--- config.mk ---
export PLATFORM = ihp-sg13g2
export DESIGN_NAME = stack_ctrl
export DESIGN_NICKNAME = d
export VERILOG_FILES = /design/src/rtl/stack_ctrl.sv
export SDC_FILE = /design/constraint.sdc
export NUM_CORES = 1
export LEC_CHECK = 0
export BUFFER_PORTS_ARGS = -buffer_cell sg13g2_buf_2
export CORE_AREA = 18 18 81 84
export CTS_BUF_LIST = sg13g2_buf_4 sg13g2_buf_8
export DETAILED_ROUTE_END_ITERATION = 12
export DIE_AREA = 0 0 99 102
export SYNTH_ARGS = -nofsm -noshare
export SYNTH_HDL_FRONTEND = slang
export SYNTH_SLANG_ARGS = --single-unit
--- constraint.sdc ---
create_clock -name clk -period 1 [get_ports clk]
set_clock_uncertainty 0.2 [all_clocks]
set_input_delay 0.25 -clock clk [delete_from_list [all_inputs] [get_ports clk]]
set_output_delay 0.25 -clock clk [all_outputs]
set_load 0.05 [all_outputs]
--- src/rtl/stack_ctrl.sv ---
// Call/return sequencer for the 2-level 11-bit hardware return stack.
// Optional sticky overflow/underflow flags are built only when STACK_ERR_EN is defined.
module stack_ctrl #(
  parameter int unsigned STACK_DEPTH = 2,
  parameter int unsigned CNT_W       = 2
) (
  input  logic             clk,
  input  logic             rst_n,
  input  logic             call_req_i,
  input  logic             ret_req_i,
  input  logic             err_clr_i,
  output logic             load_from_pc_o,
  output logic             load_from_stk1_o,
  output logic             load_from_stk2_o,
  output logic             pc_from_stack_o,
  output logic             busy_o,
  output logic             ack_o,
  output logic [CNT_W-1:0] depth_o,
  output logic             ovf_o,
  output logic             unf_o
);

  localparam logic [CNT_W-1:0] DepthMax = CNT_W'(STACK_DEPTH);

  typedef enum logic [1:0] {
    StIdle  = 2'd0,
    StPush  = 2'd1,
    StPopRd = 2'd2,
    StPopSh = 2'd3
  } state_e;

  state_e           state_q, state_d;
  logic [CNT_W-1:0] depth_q, depth_d;
  logic             ovf_set, unf_set;

  always_comb begin
    state_d          = state_q;
    depth_d          = depth_q;
    ovf_set          = 1'b0;
    unf_set          = 1'b0;
    load_from_pc_o   = 1'b0;
    load_from_stk1_o = 1'b0;
    load_from_stk2_o = 1'b0;
    pc_from_stack_o  = 1'b0;
    ack_o            = 1'b0;
    busy_o           = (state_q != StIdle);

    unique case (state_q)
      StIdle: begin
        // Call wins when both requests arrive together.
        if (call_req_i) begin
          state_d = StPush;
        end else if (ret_req_i) begin
          state_d = StPopRd;
        end
      end
      StPush: begin
        load_from_pc_o   = 1'b1;
        load_from_stk1_o = 1'b1;
        ack_o            = 1'b1;
        if (depth_q >= DepthMax) begin
          ovf_set = 1'b1;
        end else begin
          depth_d = depth_q + 1'b1;
        end
        state_d = StIdle;
      end
      StPopRd: begin
        pc_from_stack_o = 1'b1;
        state_d         = StPopSh;
      end
      StPopSh: begin
        load_from_stk2_o = 1'b1;
        ack_o            = 1'b1;
        if (depth_q == '0) begin
          unf_set = 1'b1;
        end else begin
          depth_d = depth_q - 1'b1;
        end
        state_d = StIdle;
      end
      default: state_d = StIdle;
    endcase
  end

  always_ff @(posedge clk or negedge rst_n) begin
    if (!rst_n) begin
      state_q <= StIdle;
      depth_q <= '0;
    end else begin
      state_q <= state_d;
      depth_q <= depth_d;
    end
  end

  assign depth_o = depth_q;

`ifdef STACK_ERR_EN
  logic ovf_q, unf_q;

  // A set event in the same cycle as err_clr takes priority.
  always_ff @(posedge clk or negedge rst_n) begin
    if (!rst_n) begin
      ovf_q <= 1'b0;
      unf_q <= 1'b0;
    end else begin
      if (ovf_set) begin
        ovf_q <= 1'b1;
      end else if (err_clr_i) begin
        ovf_q <= 1'b0;
      end
      if (unf_set) begin
        unf_q <= 1'b1;
      end else if (err_clr_i) begin
        unf_q <= 1'b0;
      end
    end
  end

  assign ovf_o = ovf_q;
  assign unf_o = unf_q;
`else
  logic unused_err;
  assign unused_err = ^{err_clr_i, ovf_set, unf_set};
  assign ovf_o      = 1'b0;
  assign unf_o      = 1'b0;
`endif

endmodule

Word level (Yosys, flattened, before mapping) --
Cells that the tools add are included.
Word-level totals: output and inout port bits 10, logic and storage cells 27, register bits 4, input port bits 5
Operators by class: add/subtract/negate cells 2, eq/ne operators 6, muxes and demuxes 10, reduce and logical (&&, ||, !) cells 6, magnitude comparators 1
Operators with widths (count):
- 2-to-1 mux 2 bit | 4
- case mux 2 bit (3 select lines) | 1
- equality test 2 bit, second input constant | 2
- logical NOT 2 bit | 2
- 2-to-1 mux 1 bit | 4
- inequality test 2 bit, second input constant | 2
- case mux 2 bit (2 select lines) | 1
- nonzero test 2 bit | 2
- inequality test 3 bit, second input constant | 1
- AND reduction 3 bit | 1
- adder 2 x 1 -> 2 bit, second input constant | 1
- equality test 2 x 1 -> 1 bit, second input constant | 1
- >= comparator 2 bit, second input constant | 1
- OR reduction 2 bit | 1
- subtractor 2 x 1 -> 2 bit, second input constant | 1

Logic depth before layout (Yosys ltp) --
Gate-level depths: netlist of the first run.
depth in word-level cells 3, depth in mapped cells 3, gate-level depth less buffers 3

Worst setup path before layout of the first run --
OpenSTA, ideal clock, no wires.
kind register -> output, from register state_q[0], to output load_from_stk1_o, setup slack -0.377 ns, arrival time 0.927 ns, path buffers 1, cell stages (with the launch flop) 3, data required time 0.550 ns, path through dfrbpq_1 > nor2b_2 > buf_1
On the way: cells in the longest elaborated chain, start to end 2
Ends and longest elaborated chain:
- start, declared | line 32 | state_e state_q, state_d;
- start signal, assigned | line 88 | state_q <= StIdle;
- start signal, assigned | line 91 | state_q <= state_d;
- equality test 2 x 1 -> 1 bit
- 2-to-1 mux 1 bit
- end, declared | line 13 | output logic load_from_stk1_o,
Every way passes these cells.

Worst setup path after layout of the first run --
from register state_q[0], to output load_from_pc_o
On the way: cells in the longest elaborated chain, start to end 2
Ends and longest elaborated chain:
- equality test 2 x 1 -> 1 bit | line 48 | unique case (state_q)
- 2-to-1 mux 1 bit | line 48
- end, declared | line 12 | output logic load_from_pc_o,
Every way passes these cells.

==> results of run 1 <==
[state kept, by name, summed over array words and instances, names as in the netlist]
register / count
depth_o: 2
state_q: 2
[kinds of logic (layout without fill, tap and decap cells)]
| logic type | Yosys count | in the layout | synth area share (%) |
|---|---|---|---|
| other | 1 | 2 | 1.92 |
| AND/OR/NAND/NOR | 6 | 6 | 15.4 |
| AO/OA/AOI/OAI | 6 | 6 | 15.4 |
| flip-flops | 4 | 4 | 51.9 |
| XOR/XNOR | 1 | 1 | 3.85 |
| buffers and inverters | 7 | 29 | 11.5 |
[metal layers]
layer   share of wire [%]  wire length (µm)  global-route usage, %
Metal5                  0                 0                      0
Metal4                  0                 0                      0
Metal3                 61               607                   3.68
Metal2                 39               387                   2.07
[path summary, 6_finish.rpt]
path | start | end | slack, ns | cells after the start
worst max-delay path | state_q[0] | load_from_pc_o | -0.1 | 2
worst min-delay path | rst_n | depth_o[0] | 0.09 | 1
worst max register to register | state_q[1] | depth_o[0] | 0.06 | 5
worst min register to register | depth_o[0] | depth_o[1] | 0.17 | 2
max in group asynchronous | rst_n | state_q[0] | 0.49 | 1
min in group clk | call_req_i | state_q[0] | 0.09 | 3
[cell usage after synthesis]
| cell | number |
|---|---|
| dfrbpq_1 | 4 |
| xor2_1 | 1 |
| a21o_1 | 1 |
| nor3_2 | 1 |
| nand2_1 | 1 |
| nor2_1 | 3 |
| inv_1 | 4 |
| nor2b_2 | 1 |
| a21oi_1 | 2 |
| tielo | 1 |
| o21ai_1 | 3 |
| buf_1 | 3 |
[critical path: stages, from the launching register on]
cell      delay, ns
dfrbpq_2       0.21
nor2b_2        0.17
buf_8          0.12
[power breakdown]
| part | switching (mW) | internal (mW) |
|---|---|---|
| clock | 0.0443 | 0.112 |
| sequential | 0.0437 | 0.295 |
| combinational | 0.315 | 0.303 |
[per-stage QoR]
stage,TNS [ns],std cells,hold slack [ns]
after floorplan,-0.387,26,0.113
after global placement,0,38,0.0841
after detailed placement,0,38,0.0903
after CTS,-0.424,43,0.0788
after global routing,-0.611,48,0.0944
final,-0.396,48,0.0914
[repair_timing]
action | CTS | global route
pin swaps | 1 | 1
setup buffers | 1 | 5
resized for setup | 18 | 7
setup endpoints to repair | 8 | 7
[cell type report]
cell class                 instances  area share [%]
clock buffer                       3            5.78
tie                                2            1.93
inverter                           4            5.30
sequential                         4            26.5
clock inverter                     1           0.723
timing repair buffer              21            41.0
multi-input combinational         13            18.8
==> out/qor.csv, run 1 <==
stage;metric;value;unit
timing;Slew headroom;95.4;%
yosys;top cells by area, synth;dfrbpq_1 52%, o21ai_1 7.2%, buf_1 5.8%;
yosys;Syn Inst Count;25;
yosys;yosys warns;1;
placed_design;Post-Place Cell Area;501;µm²
detailed_routing;Vias/cell;4.50;
run_status;violated checks;setup timing;
detailed_routing;DR WL/cell;20.7;µm
yosys;register area share after synthesis;51.9;%
clock_network;Post-CTS Hold Buffers;0;
yosys;Synth Area per Inst;15.1;µm²
clock_network;total clock sinks;4;
timing;crit path time final;1.10;ns
yosys;Synth cell types;12;
finish;final core utilization;18.8;%
finish;FF/Latch Area;200;µm²
power;P_leak;210;nW
floorplan;tapcell count;0;
global_route;grt total ovfl;0;
detailed_routing;TritonRoute pass-1 iters;2;
timing;Max Fclk;0.912;GHz
yosys;cell taking the most area after synthesis;dfrbpq_1;
detailed_routing;DRC;0;
timing;endpoints failing setup;6;
clock_network;TritonCTS clock tree;built;
critical_path;crit end category;output port;
finish;commonest non-fill, non-tap cells in the layout;9 x buf_8, 7 x buf_1, 5 x buf_2;
placed_design;pre-CTS setup slack;0.0334;ns
floorplan;DIE WIDTH;99;µm
clock_network;Reg clk slew, reported paths;0.03;ns
power;Worst VDD drop;4.92;mV
global_route;initial antenna violation count;0;
yosys;top cell type's share of synthesized area;51.9;%
floorplan;row count;17;
global_route;vias in the first global route;225;
finish;NumNets Final;54;
critical_path;Worst Setup Path Type;flop to output port;
detailed_routing;final WL;994;µm
run_status;outcome;finished, violations left;
power;power density over cell area;1480;nW/µm²
clock_network;H-tree depth;1;
global_route;first-pass GRT wire length;1400;µm
finish;proportion of layout cells with a drive suffix above 1;54.2;%
detailed_routing;DRT iter0 DRCs;17;
job;maxcap violations;0;
timing;final setup margin;-0.0967;ns
finish;design area;753;µm²
floorplan;io pins;15;
critical_path;CP required;0.55;ns
critical_path;crit-path max FO;4;
global_route;global-route usage over all layers;1.49;%
power;Power, Total;1.11;mW
floorplan;Die H;102;µm
timing;unrepaired setup endpoints after global routing;true;
placed_design;GP Congestion;0.510;
clock_network;Max Root-Sink Buffers;2;
global_route;pin count of the biggest net entering global routing;5;
timing;actual slew at the worst max-slew pin;0.116;ns
finish;most common cell after layout, fill and taps aside;buf_8;
hold_path;Hold WC Path Type;input port to async pin;
placed_design;HPWL after detailed placement;767;µm
finish;Multi-input gate area;142;µm²
detailed_routing;vias after detailed routing;216;
timing;Hold Vio Cnt, Final;0;
clock_network;worst skew pair latency;0.15;ns
floorplan;die area;10100;µm²
detailed_routing;Routed Antenna Nets;0;
clock_network;Num CTS Buffers;3;
finish;fill count;291;
timing;Tcrit/Tclk final;110;%
finish;ANT cells;0;
yosys;mapped cell area;377;µm²
critical_path;Worst EP arrival;0.65;ns
timing;Pins Over Slew Limit;0;
clock_network;Clock Tree Root;buf_4;
timing;max-fanout violation count;0;
placed_design;Buffers on Ports;11;
finish;Area growth syn-to-layout;99.5;%
critical_path;CP Launch Type;flop;
floorplan;Core Footprint;4010;µm²
yosys;FF+latch count, synth;4;
floorplan;Initial Util;9.41;%
Power figures use the tool's default switching activity.
==> inputs of run 2 (changes only) <==
CELL_PAD_IN_SITES_DETAIL_PLACEMENT = 0   (was not set)
CELL_PAD_IN_SITES_GLOBAL_PLACEMENT = 1   (was not set)
PLACE_DENSITY_LB_ADDON = 0.1   (was not set)
==> run 2 against run 1 <==
Effect of this change: the run still ends with setup timing unresolved; routed wire length up 5.2%; global-route usage up 0.28 points; worst hold slack worse by 0.0052 ns; fmax up 0.27%; sequential share of layout area up 2.3 points; critical path depth up 1; via count down 7.9%; total power down 4.5%; cell area down 7.2%; register-to-register slack about the same; final cell count down 8.3%; critical endpoint is now load_from_stk1_o; largest power group unchanged.
==> out/qor.csv, run 2 (synthesis gave the netlist of run 1 again) <==
stage;metric;value;unit
clock_network;worst skew pair latency;0.15;ns
detailed_routing;Vias/cell;4.52;
finish;fill count;298;
floorplan;tapcell count;0;
critical_path;Setup crit start;state_q[1];
critical_path;Worst path max stage delay;0.19;ns
hold_path;Worst Min Path Start;call_req_i;
clock_network;Clock Tree Root;buf_4;
placed_design;HPWL after detailed placement;856;µm
critical_path;Critical R2R Launch;state_q[1];
critical_path;Top delay family on crit path;buffers and inverters;
floorplan;die area;10100;µm²
finish;Area growth syn-to-layout;85.1;%
run_status;violated checks;setup timing;
detailed_routing;WL Metal3;483;µm
critical_path;crit-path max FO;3;
timing;unrepaired setup endpoints after global routing;true;
critical_path;most used cell, CP;buf_8;
power;Power, Total;1.06;mW
critical_path;CP max stage cell;dfrbpq_2;
clock_network;Max Root-Sink Buffers;2;
job;maxcap violations;0;
finish;most common cell after layout, fill and taps aside;buf_8;
timing;actual slew at the worst max-slew pin;0.112;ns
timing;Fin Hold WS;0.0862;ns
detailed_routing;TritonRoute pass-1 iters;2;
timing;Hold Vio Cnt, Final;0;
clock_network;Num CTS Buffers;3;
critical_path;Worst Path Buf+Inv;2;
detailed_routing;DR WL Metal4;0;µm
timing;Tcrit/Tclk final;109;%
detailed_routing;DR WL/cell;23.8;µm
global_route;global-route usage over all layers;1.77;%
critical_path;crit end category;output port;
critical_path;CP required;0.55;ns
critical_path;Worst EP arrival;0.64;ns
power;power density over cell area;1520;nW/µm²
hold_path;Hold WC Path Type;input port to flop;
floorplan;DIE WIDTH;99;µm
floorplan;Initial Util;9.41;%
critical_path;Worst Setup Path Type;flop to output port;
detailed_routing;final WL;1050;µm
placed_design;GP Congestion;0.472;
clock_network;H-tree depth;1;
timing;Slew headroom;95.5;%
floorplan;Die H;102;µm
detailed_routing;DRT iter0 DRCs;3;
global_route;initial antenna violation count;0;
global_route;pin count of the biggest net entering global routing;6;
detailed_routing;wl on Metal2;562;µm
global_route;grt total ovfl;0;
floorplan;row count;17;
detailed_routing;max layer used;Metal3;
clock_network;Reg clk slew, reported paths;0.03;ns
floorplan;io pins;15;
global_route;first-pass GRT wire length;1640;µm
run_status;outcome;finished, violations left;
timing;max-fanout violation count;0;
timing;final setup margin;-0.0938;ns
global_route;vias in the first global route;220;
critical_path;CP Launch Type;flop;
finish;ANT cells;0;
clock_network;total clock sinks;4;
clock_network;TritonCTS clock tree;built;
timing;endpoints failing setup;6;
finish;proportion of layout cells with a drive suffix above 1;56.8;%
finish;NumNets Final;50;
finish;final core utilization;17.4;%
power;P_leak;212;nW
detailed_routing;Routed Antenna Nets;0;
critical_path;Cell Chain, Critical Path;buf_8, nor2b_2, buf_8;
timing;Pins Over Slew Limit;0;
floorplan;Core Footprint;4010;µm²
timing;Max Fclk;0.914;GHz
timing;crit path time final;1.09;ns
detailed_routing;vias after detailed routing;199;
critical_path;R2R Setup Slk;0.06;ns
placed_design;Buffers on Ports;11;
power;Worst VDD drop;6.05;mV
finish;commonest non-fill, non-tap cells in the layout;8 x buf_8, 4 x inv_1, 4 x buf_4, 4 x buf_2, 4 x buf_1;
detailed_routing;DRC;0;
[run 2: cell types whose count changed in the layout (fill, tap and decap cells not counted), sizes merged]
| cell | delta |
|---|---|
| buf | -4 |
[run 2: final cells by class]
cell class	count	area, µm²	area share [%]
clock buffer	3	43.5	6.23
clock inverter	1	5.44	0.779
inverter	4	23.6	3.38
multi-input combinational	13	142	20.3
sequential	4	201	28.8
tie	2	14.5	2.08
timing repair buffer	17	269	38.4
[run 2: what timing repair did]
item / in CTS / in global routing
setup buffers: 2 / 2
endpoints found under the setup margin: 8 / 8
hold buffers: 0 / 0
pin swaps: 0 / 1
resized for setup: 17 / 3
[run 2: path summary, 6_finish.rpt]
check,cells after the start,to
max in group asynchronous,1,state_q[1]
worst min register to register,2,state_q[0]
worst max-delay path,3,load_from_stk1_o
min in group asynchronous,1,depth_o[1]
worst min-delay path,3,state_q[0]
worst max register to register,5,depth_o[0]
[run 2: per-layer routing]
layer / global-route usage, % / up-vias
Metal2: 3.95 / 83
Metal3: 3.20 / 0
Metal5: 0 / -
Metal1: - / 116
Metal4: 0 / 0
[run 2: tightest hold or removal path, stage by stage]
cell and delay (ns):
buf_2 0.06, inv_1 0.04, a21oi_1 0.06
[run 2: through the flow]
stage	setup TNS, ns	setup slack (ns)	cells	area, µm²
2_1_floorplan	-0.387	-0.184	26	410
3_3_place_gp	0	0.0132	36	490
3_5_place_dp	0	0.0284	36	490
4_1_cts	-0.419	-0.104	42	664
5_1_grt	-0.590	-0.130	44	699
6_report	-0.376	-0.0938	44	699
[run 2: where the power goes]
group	internal [mW]	switching (mW)
clock	0.112	0.0473
combinational	0.267	0.297
sequential	0.298	0.0412
==> inputs of run 3 (changes only) <==
BUFFER_PORTS_ARGS = -buffer_cell sg13g2_buf_4   (was -buffer_cell sg13g2_buf_2)
==> run 3 against run 2 <==
Effect of this change: the run still ends with setup timing unresolved; combinational power rose by 2%; worst hold slack got worse by 0.0027 ns; count of clock-buffer cells in the layout did not move; routed wire length decreased by 3.1%; setup slack improved by 0.0069 ns; final cell count increased by 4.5%; total power is 0.75% higher; first-iteration DRC count up 33%; critical endpoint unchanged; largest power group unchanged.
==> out/qor.csv, run 3 (synthesis gave the netlist of run 1 again) <==
stage;metric;value;unit
critical_path;CP required;0.55;ns
clock_network;Num CTS Buffers;3;
run_status;outcome;finished, violations left;
finish;most common cell after layout, fill and taps aside;buf_8;
hold_path;Hold WC Path Type;input port to async pin;
floorplan;Die H;102;µm
detailed_routing;DR WL/cell;22.0;µm
detailed_routing;Routed Antenna Nets;0;
critical_path;R2R Setup Slk;0.04;ns
global_route;global-route usage over all layers;1.68;%
clock_network;Max Root-Sink Buffers;2;
detailed_routing;Vias/cell;4.26;
detailed_routing;final WL;1010;µm
critical_path;crit-path max FO;4;
job;maxcap violations;0;
timing;unrepaired setup endpoints after global routing;true;
timing;Pins Over Slew Limit;0;
critical_path;crit end category;output port;
global_route;Metal3 Track Usage GR;3.27;%
global_route;initial antenna violation count;0;
floorplan;tapcell count;0;
clock_network;H-tree depth;1;
finish;Area growth syn-to-layout;92.8;%
timing;crit path time final;1.09;ns
timing;Slew headroom;95.7;%
timing;actual slew at the worst max-slew pin;0.109;ns
timing;endpoints failing setup;5;
clock_network;TritonCTS clock tree;built;
global_route;pin count of the biggest net entering global routing;5;
finish;commonest non-fill, non-tap cells in the layout;8 x buf_8, 7 x buf_4, 7 x buf_1;
finish;ANT cells;0;
timing;Tcrit/Tclk final;109;%
finish;design area;728;µm²
placed_design;GP Congestion;0.470;
global_route;grt total ovfl;0;
floorplan;Initial Util;9.41;%
global_route;Metal2 usage;3.43;%
placed_design;HPWL after detailed placement;828;µm
placed_design;pre-CTS setup slack;-0.00949;ns
global_route;vias in the first global route;246;
critical_path;CP Launch Type;flop;
timing;Hold Vio Cnt, Final;0;
floorplan;die area;10100;µm²
global_route;GR Metal4 Demand/Resource;0;%
floorplan;Core Footprint;4010;µm²
power;P_leak;210;nW
detailed_routing;DRT iter0 DRCs;4;
finish;fill count;300;
critical_path;Reg2Reg Depth;6;
critical_path;Worst Setup Path Type;flop to output port;
timing;final setup margin;-0.0869;ns
finish;proportion of layout cells with a drive suffix above 1;52.2;%
finish;NumNets Final;52;
critical_path;Critical R2R Launch;state_q[1];
run_status;violated checks;setup timing;
critical_path;Worst EP arrival;0.64;ns
power;power density over cell area;1470;nW/µm²
floorplan;DIE WIDTH;99;µm
clock_network;Post-CTS Hold Buffers;0;
clock_network;Clock Tree Root;buf_4;
floorplan;row count;17;
placed_design;Buffers on Ports;11;
critical_path;Critical R2R Capture;depth_o[1];
critical_path;Setup crit start;state_q[1];
placed_design;DP Cell Count;37;
power;Worst VDD drop;4.93;mV
critical_path;CP endpoint;load_from_stk1_o;
placed_design;Post-Place Cell Area;553;µm²
clock_network;total clock sinks;4;
timing;Max Fclk;0.920;GHz
global_route;GRT busiest layer;Metal2;
finish;non-filler cells, final;46;
timing;max-fanout violation count;0;
detailed_routing;vias after detailed routing;196;
global_route;first-pass GRT wire length;1630;µm
detailed_routing;TritonRoute pass-1 iters;2;
clock_network;Reg clk slew, reported paths;0.03;ns
clock_network;worst skew pair latency;0.15;ns
floorplan;io pins;15;
timing;setup TNS;-0.275;ns
detailed_routing;DRC;0;
-- run 3: worst max-delay path, cell delays in order (launching register included) --
cell and delay (ns):
dfrbpq_2 0.19, buf_1 0.07, nor2b_2 0.10, buf_8 0.12
-- run 3: repair_timing --
| action | CTS | global route |
|---|---|---|
| resized for setup | 10 | 4 |
| setup buffers | 3 | 2 |
| setup endpoints to repair | 6 | 8 |
| cloned | 0 | 0 |
| pin swaps | 1 | 1 |
-- run 3: worst min-delay path by stage --
stage                            end  slack [ns]  depth (start not counted)
after global placement    state_q[1]        0.13                          2
final                     depth_o[0]        0.08                          1
after floorplan           state_q[1]        0.11                          2
after detailed placement  state_q[1]        0.12                          2
after CTS                 depth_o[0]        0.08                          1
after global routing      depth_o[0]        0.08                          1
-- run 3: report_power, final --
part | internal, mW | total (mW) | switching [mW]
combinational | 0.279 | 0.576 | 0.298
sequential | 0.295 | 0.339 | 0.0434
clock | 0.112 | 0.155 | 0.0434
-- run 3: layer usage --
layer	wire length, µm	part of all wire, %
Metal2	569	56
Metal3	445	44
Metal4	0	0
Metal5	0	0
-- run 3: final cells by class --
cell class	count	area, µm²	area share (%)
clock buffer	3	43.5	5.99
clock inverter	1	5.44	0.748
inverter	4	25.4	3.49
multi-input combinational	13	142	19.5
sequential	4	200	27.4
tie	2	14.5	2.00
timing repair buffer	19	298	40.9
-- run 3: through the flow --
stage	utilization [%]	power [mW]	hold WS, ns
2_1_floorplan	-	0.629	0.113
3_5_place_dp	13.8	0.775	0.121
5_1_grt	18.1	1.14	0.0812
3_3_place_gp	13.8	0.779	0.129
4_1_cts	17.0	1.02	0.0817
6_report	18.1	1.07	0.0834
